===== src/rtl/ex_stage_p.sv =====
// Parametrised execute stage: single-cycle ALU/shifter with registered results and flags.
// Define EX_MUL_EN to compile in the multi-cycle shift-add multiplier (FS=0011) and its MULT state.
module ex_stage_p #(
    parameter int W   = 8,
    parameter int SHW = 3
) (
    input  logic           clk,
    input  logic           rst,
    input  logic           in_valid,
    input  logic [W-1:0]   PC_2,
    input  logic [W-1:0]   BuA,
    input  logic [W-1:0]   BuB,
    input  logic [W-1:0]   MRD,
    input  logic [3:0]     FS,
    input  logic [SHW-1:0] SH,
    input  logic [2:0]     DA,
    input  logic [1:0]     MD,
    input  logic [1:0]     BS,
    input  logic           RW,
    input  logic           PS,
    input  logic           MW,
    output logic [W-1:0]   BrA,
    output logic [W-1:0]   RAA,
    output logic [W-1:0]   MEA,
    output logic [W-1:0]   MWD,
    output logic [1:0]     BSO,
    output logic           PSO,
    output logic           MWO,
    output logic           Zw,
    output logic           busy,
    output logic [W-1:0]   FU,
    output logic [W-1:0]   MEM,
    output logic [2:0]     DAO,
    output logic [1:0]     MDO,
    output logic           RWO,
    output logic           out_valid,
    output logic           Z,
    output logic           C,
    output logic           N,
    output logic           V,
    output logic           LT,
    output logic           ILL,
    output logic [1:0]     fsm_state
);

    localparam logic [3:0] OP_PASS0 = 4'b0000;
    localparam logic [3:0] OP_PASS7 = 4'b0111;
    localparam logic [3:0] OP_ADD   = 4'b0010;
    localparam logic [3:0] OP_SUB   = 4'b0101;
    localparam logic [3:0] OP_AND   = 4'b1000;
    localparam logic [3:0] OP_OR    = 4'b1010;
    localparam logic [3:0] OP_XOR   = 4'b1100;
    localparam logic [3:0] OP_NOT   = 4'b1110;
    localparam logic [3:0] OP_SHL   = 4'b0100;
    localparam logic [3:0] OP_SHR   = 4'b1001;

    typedef enum logic [1:0] {
        S_IDLE = 2'd0,
        S_MULT = 2'd1,
        S_DONE = 2'd2
    } state_t;

    // Handshake: a bundle is consumed on a falling edge where in_valid & ~busy;
    // while busy is high upstream must hold its bundle, nothing is consumed.
    logic accept;
    logic start_mul;

    // ---------------- combinational pass-through outputs ----------------
    assign BrA = PC_2 + BuB;
    assign RAA = BuA;
    assign MEA = BuA;
    assign MWD = BuB;
    assign BSO = BS;
    assign PSO = PS;
    assign MWO = MW & in_valid & ~busy;

    // ---------------- single-cycle ALU ----------------
    logic [W:0]   add_ext;
    logic [W:0]   sub_ext;
    logic         sh_over;
    logic [W-1:0] s_f;
    logic         s_c;
    logic         s_v;
    logic         s_ill;
    logic         s_n;
    logic         s_z;

    assign add_ext = {1'b0, BuA} + {1'b0, BuB};
    // Bit W of the extended difference is the borrow (A < B unsigned).
    assign sub_ext = {1'b0, BuA} - {1'b0, BuB};
    assign sh_over = (32'(SH) >= 32'(W));

    always_comb begin
        s_f   = '0;
        s_c   = 1'b0;
        s_v   = 1'b0;
        s_ill = 1'b0;
        case (FS)
            OP_PASS0, OP_PASS7: s_f = BuA;
            OP_ADD: begin
                s_f = add_ext[W-1:0];
                s_c = add_ext[W];
                s_v = (BuA[W-1] == BuB[W-1]) && (add_ext[W-1] != BuA[W-1]);
            end
            OP_SUB: begin
                s_f = sub_ext[W-1:0];
                s_c = sub_ext[W];
                s_v = (BuA[W-1] != BuB[W-1]) && (sub_ext[W-1] != BuA[W-1]);
            end
            OP_AND: s_f = BuA & BuB;
            OP_OR:  s_f = BuA | BuB;
            OP_XOR: s_f = BuA ^ BuB;
            OP_NOT: s_f = ~BuA;
            OP_SHL: s_f = sh_over ? '0 : (BuA << SH);
            OP_SHR: s_f = sh_over ? '0 : (BuA >> SH);
`ifdef EX_MUL_EN
            // Legal, but its result comes from the multiplier, not this path.
            4'b0011: s_f = '0;
`endif
            default: s_ill = 1'b1;
        endcase
    end

    assign s_n = s_f[W-1];
    assign s_z = ~|s_f;
    assign Zw  = s_z;

`ifdef EX_MUL_EN
    // ---------------- shift-add multiplier ----------------
    localparam int CW = $clog2(W);

    state_t          state_q;
    state_t          state_d;
    logic [2*W-1:0]  mcand_q;
    logic [2*W-1:0]  acc_q;
    logic [2*W-1:0]  acc_step;
    logic [W-1:0]    mplr_q;
    logic [CW-1:0]   cnt_q;
    logic [2:0]      m_da;
    logic [1:0]      m_md;
    logic            m_rw;
    logic [W-1:0]    m_mrd;
    logic            mul_last;

    assign busy      = (state_q == S_MULT);
    assign accept    = in_valid & ~busy;
    assign start_mul = accept & (FS == 4'b0011);
    assign acc_step  = acc_q + (mplr_q[0] ? mcand_q : '0);
    assign mul_last  = busy & (cnt_q == CW'(W - 1));
    assign fsm_state = state_q;

    always_ff @(negedge clk) begin
        if (rst) state_q <= S_IDLE;
        else     state_q <= state_d;
    end

    always_comb begin
        state_d = state_q;
        case (state_q)
            S_IDLE, S_DONE: state_d = start_mul ? S_MULT : S_IDLE;
            S_MULT:         if (cnt_q == CW'(W - 1)) state_d = S_DONE;
            default:        state_d = S_IDLE;
        endcase
    end

    always_ff @(negedge clk) begin
        if (rst) begin
            mcand_q <= '0;
            mplr_q  <= '0;
            acc_q   <= '0;
            cnt_q   <= '0;
            m_da    <= '0;
            m_md    <= '0;
            m_rw    <= 1'b0;
            m_mrd   <= '0;
        end else if (start_mul) begin
            mcand_q <= {{W{1'b0}}, BuA};
            mplr_q  <= BuB;
            acc_q   <= '0;
            cnt_q   <= '0;
            m_da    <= DA;
            m_md    <= MD;
            m_rw    <= RW;
            m_mrd   <= MRD;
        end else if (busy) begin
            acc_q   <= acc_step;
            mcand_q <= mcand_q << 1;
            mplr_q  <= mplr_q >> 1;
            cnt_q   <= cnt_q + CW'(1);
        end
    end
`else
    assign busy      = 1'b0;
    assign accept    = in_valid;
    assign start_mul = 1'b0;
    assign fsm_state = S_IDLE;
`endif

    // ---------------- registered results ----------------
    always_ff @(negedge clk) begin
        if (rst) begin
            FU        <= '0;
            MEM       <= '0;
            DAO       <= '0;
            MDO       <= '0;
            RWO       <= 1'b0;
            out_valid <= 1'b0;
            Z         <= 1'b0;
            C         <= 1'b0;
            N         <= 1'b0;
            V         <= 1'b0;
            LT        <= 1'b0;
            ILL       <= 1'b0;
        end else if (accept && !start_mul) begin
            FU        <= s_f;
            MEM       <= MRD;
            DAO       <= DA;
            MDO       <= MD;
            RWO       <= RW;
            out_valid <= 1'b1;
            Z         <= s_z;
            C         <= s_c;
            N         <= s_n;
            V         <= s_v;
            LT        <= s_n ^ s_v;
            ILL       <= s_ill;
`ifdef EX_MUL_EN
        end else if (mul_last) begin
            // Final iteration's sum is written directly so busy and the result share an edge.
            FU        <= acc_step[W-1:0];
            MEM       <= m_mrd;
            DAO       <= m_da;
            MDO       <= m_md;
            RWO       <= m_rw;
            out_valid <= 1'b1;
            Z         <= ~|acc_step[W-1:0];
            C         <= |acc_step[2*W-1:W];
            N         <= acc_step[W-1];
            V         <= 1'b0;
            LT        <= acc_step[W-1];
            ILL       <= 1'b0;
`endif
        end else begin
            out_valid <= 1'b0;
            RWO       <= 1'b0;
        end
    end

endmodule


===== config.mk =====
export PLATFORM = asap7
export DESIGN_NAME = ex_stage_p
export DESIGN_NICKNAME = d
export VERILOG_FILES = /design/src/rtl/ex_stage_p.sv
export SDC_FILE = /design/constraint.sdc
export NUM_CORES = 1
export LEC_CHECK = 0
export ABC_AREA = 1
export BUFFER_PORTS_ARGS = -buffer_cell BUFx3_ASAP7_75t_R
export CORE_ASPECT_RATIO = 0.8
export CORE_MARGIN = 1
export CORE_UTILIZATION = 52
export CORNER = BC
export CTS_BUF_LIST = BUFx4_ASAP7_75t_R
export CTS_CLUSTER_DIAMETER = 30
export DETAILED_ROUTE_END_ITERATION = 12
export GPL_TIMING_DRIVEN = 0
export PLACE_DENSITY = 0.8
export SLEW_MARGIN = 0
export SYNTH_ARGS = -nofsm -noshare
export SYNTH_HDL_FRONTEND = slang
export SYNTH_SLANG_ARGS = --single-unit

===== constraint.sdc =====
# times in ps, capacitances in fF
create_clock -name clk -period 540 [get_ports clk]
set_clock_uncertainty 10 [all_clocks]
set_input_delay 108 -clock clk [delete_from_list [all_inputs] [get_ports clk]]
set_output_delay 108 -clock clk [all_outputs]
set_load 2 [all_outputs]

After elaboration in Yosys (flattened, before gate mapping):

Cells that the tools add are included.

* word-level logic and storage cells: 50
* bits in registers: 29

* eq/ne operators: 13
* mux-type cells: 5
* add/sub/neg operators: 3
* reductions and logical operators: 8
* shift operators: 2
* bitwise logic cells: 7

Operator list (count)
* case mux 8 bit (9 select lines): 1
* equality test 4 bit, second input constant: 5
* equality test 4 x 3 -> 1 bit, second input constant: 3
* OR reduction 10 bit: 1
* adder 8 x 8 -> 9 bit: 1
* subtractor 8 x 8 -> 9 bit: 1
* adder 8 bit: 1
* bitwise AND 8 bit: 1
* inverter 8 bit: 1
* bitwise OR 8 bit: 1
* OR reduction 8 bit: 1
* << shifter 8 x 3 -> 8 bit: 1
* >> shifter 8 x 3 -> 8 bit: 1
* XOR 8 bit: 1
* equality test 4 x 2 -> 1 bit, second input constant: 1
* logical NOT 4 bit: 1
* case mux 1 bit (2 select lines): 2
* OR reduction 2 bit: 2
* != test 1 bit: 3
* logical AND 1 bit: 2
* 2-to-1 mux 1 bit: 2
* bitwise AND 1 bit: 1
* equality test 1 bit: 1
* logical NOT 1 bit: 1
* other kinds (2): 2

Logic depth before layout (Yosys ltp):

* depth in word-level cells: 5
* depth in mapped cells: 17
* depth with buffers taken out: 16

==> summary.md <==
| Metric | Value |
|---|---|
| Reg2Reg Depth | `3` |
| Die W | `13.8 um` |
| Seq pwr share | `28.1%` |
| CP endpoint kind | `register` |
| Most common cell after layout, fill and taps aside | `BUFx3` |
| Initial Utilization | `53.6%` |
| Total iterations of the first detailed-routing run | `3` |
| M4 wire length | `118 um` |
| Synth Warn # | `1` |
| Synth Instances | `556` |
| Slew headroom | `80.3%` |
| Post-DP HPWL | `1130 um` |
| Detailed Route WL | `1300 um` |
| Die height | `11.4 um` |
| Sw Share | `40.6%` |
| Final Slew Violations | `0` |
| All-Layer GR Usage | `10.0%` |
| RSZ-0062 raised after global routing | `yes` |
| Crit path max fanout | `3` |
| Power Internal | `0.179 mW` |
| Setup slack, reg-to-reg | `446 ps` |
| CP cell instances | `BUFx12f, NAND2x2, INVx2, FAx1, INVx1, FAx1, INVx1, AOI21x1, OAI21x1, NAND2x1, NOR2x1, NAND2x1, NOR2x1, NAND2x1, NOR3x1, NAND2x1, AOI21x1` |
| Sink Count | `28` |
| GP Congestion | `0.578` |
| Clock Path Buffers | `2` |
| FF-to-FF End | `FU[2]$_SDFFE_NP0P_` |
| Die area | `158 sq um` |
| Mapped cell area | `58.0 sq um` |
| Drt first-iter violations | `48` |
| Root Buffer | `BUFx4` |
| # rows | `34` |
| P_sw | `0.122 mW` |
| Final Worst Setup Slack | `-33.9 ps` |
| Core area | `108 sq um` |
| Failing checks | `negative setup slack` |
| Gr ovfl total | `0` |
| Crit path launch type | `input port` |
| Min-Delay Startpoint | `ILL$_SDFFE_NP0P_` |
| Layout Utilization | `65.8%` |
| DR WL M3 | `618 um` |
| Setup CP Type | `in2reg` |
| Number of global-route vias before repair | `4625` |
| Antenna cells | `0` |
| Residual DRC count | `0` |
| Hold buffers post-CTS | `0` |
| Count of different cell masters after synthesis | `34` |
| Final hold vios | `0` |
| Synthesis-to-finish area growth | `22.7%` |
| Highest routed layer | `M5` |
| Clock network power share | `12.9%` |
| Most frequent cells in the layout | `120 x BUFx3, 108 x NAND2x1, 79 x INVx1` |
| Power Density | `4240 mW/mm^2` |
| Share of layout cells above drive strength 1 | `40.4%` |
| Slowest library cell on the worst path | `FAx1` |
| H-Tree Depth | `1` |
| Largest net degree at the start of global routing | `17` |
| Final non-filler cell area | `71.1 sq um` |
| CP max stage delay | `24 ps` |
| Vias | `4826` |
| CP required | `295 ps` |
| Leakage | `46.1 nW` |
| Final setup vio count | `6` |
| Clock edge transition at the registers on the reported setup and hold paths | `20 ps` |
| Clock Latency Late Sink | `43 ps` |
| Synthesized area per cell | `0.104 sq um` |
| Hold depth | `1` |
| Slew @ Worst Pin | `63.0 ps` |
| Critical path arrival | `329 ps` |
| Post-DR vias/cell | `6.47` |
| Hold WC Path Type | `reg2reg` |
| R2r startpoint | `FU[2]$_SDFFE_NP0P_` |
| Combinational power share | `59.1%` |
| Port buffer count | `98` |
| M2 wire length | `498 um` |
| VDD IR max | `1.46 mV` |
| First-pass GRT wire length | `2140 um` |
| Crit path top cell by count | `NAND2x1` |
| Avg WL per Cell | `1.75 um` |
| Max cap viols | `0` |
| Placed inst area | `68.9 sq um` |
| Post-synthesis register bit count | `28` |
| Register area share after synthesis | `14.1%` |
| I/O pin cnt | `121` |
| Final #Nets | `737` |
| CTS tree | `built` |
| Cts bufs inserted | `3` |
| Status | `finished, violations left` |
| Final ANT Viol Nets | `0` |
| Hold endpoint | `ILL$_SDFFE_NP0P_` |
[registers in the layout, indices dropped and copies added (netlist names), 2 cells and up]
signal,count
MEM,8
FU,8
MDO,2
DAO,3
[cells in the mapped netlist, drive strengths merged]
| cell type | instances | area share, % |
|---|---|---|
| XOR2 | 14 | 3.9 |
| NOR2 | 59 | 9.4 |
| OR3 | 1 | 0.18 |
| BUF | 55 | 7.5 |
| AO22 | 1 | 0.23 |
| MAJ | 2 | 0.45 |
| OAI21 | 32 | 6.4 |
| XNOR2 | 2 | 0.55 |
| NAND2 | 115 | 18 |
| DFFLQN | 28 | 14 |
| AND2 | 8 | 1.2 |
| FA | 6 | 2.1 |
| AOI22 | 3 | 0.75 |
| INV | 87 | 6.8 |
| AO21 | 16 | 2.4 |
| OA211 | 1 | 0.20 |
| NOR3 | 10 | 3.0 |
| AOI221 | 1 | 0.35 |
| OR2 | 5 | 0.75 |
| AND3 | 8 | 1.2 |
| OA21 | 43 | 7.6 |
| AOI211 | 3 | 0.91 |
| NAND3 | 10 | 2.8 |
| TIELO | 1 | 0.075 |
| OAI22 | 2 | 0.50 |
| AOI21 | 41 | 8.3 |
| OA22 | 2 | 0.50 |
[logic make-up after synthesis]
family / share of synthesized area [%]
AND/OR/NAND/NOR: 36.4
AO/OA/AOI/OAI: 28.1
buffers and inverters: 14.3
flip-flops: 14.1
XOR/XNOR: 4.43
adder cells (fa/ha/maj): 2.57
other: 0.0755
[area by class of cell]
cell class	instances	area (sq um)
Tie cell	3	0.131
Buffer	55	4.56
Inverter	87	3.97
Clock inverter	1	0.0729
Clock buffer	3	0.306
Multi-Input combinational cell	385	41.6
Fill cell	605	36.9
Sequential cell	28	8.16
Timing Repair Buffer	116	10.3
Tap cell	68	1.98
[worst max-delay path, delay by kind of cell]
| kind | cells | cell delay, ps |
|---|---|---|
| fa+ha+maj | 2 | 44 |
| buf+inv | 4 | 47 |
| compound gates | 3 | 32 |
| simple gates | 8 | 94 |
[power by group through the flow]
stage / Sequential, mW / Combinational [mW] / Clock, mW
3_5_place_dp: 0.0874 / 0.171 / 0
6_report: 0.0848 / 0.178 / 0.0388
3_3_place_gp: 0.0874 / 0.169 / 0
2_1_floorplan: 0.0872 / 0.128 / 0
4_1_cts: 0.0848 / 0.177 / 0.0391
5_1_grt: 0.0851 / 0.186 / 0.0414
[layer usage]
metal	global-route usage, %	vias to the layer above
M1	-	1942
M2	23.6	2519
M3	20.0	284
M4	2.04	81
M5	2.96	0
M6	0	0
M7	0	-
[worst max-delay path by stage]
stage | from | to | slack, ps | depth (start not counted)
final | BuB[0] | Z$_SDFFE_NP0P_ | -34 | 17
after detailed placement | BuB[0] | Z$_SDFFE_NP0P_ | -121 | 17
after floorplan | BuA[0] | Z$_SDFFE_NP0P_ | -86 | 17
after global placement | BuB[0] | Z$_SDFFE_NP0P_ | -117 | 17
after CTS | BuB[0] | Z$_SDFFE_NP0P_ | -32 | 17
after global routing | BuB[0] | Z$_SDFFE_NP0P_ | -45 | 17
[per-stage QoR]
step / worst slack [ps] / power (mW) / cells / hold WS, ps / TNS [ps]
6_report: -33.9 / 0.302 / 746 / 33.1 / -111
4_1_cts: -31.6 / 0.300 / 741 / 33.7 / -94.2
3_3_place_gp: -117 / 0.257 / 724 / 33.4 / -731
3_5_place_dp: -121 / 0.259 / 724 / 33.1 / -768
2_1_floorplan: -86.1 / 0.215 / 558 / 32.1 / -501
5_1_grt: -44.7 / 0.312 / 746 / 36.0 / -170
[timing repair]
| action | in CTS | in global routing |
|---|---|---|
| setup endpoints to repair | 9 | 8 |
| setup buffers | 13 | 5 |
| gates resized for setup | 4 | 1 |
| pin swaps | 17 | 10 |
| gates cloned | 0 | 0 |
No activity file was read; power rests on OpenSTA's default activity.
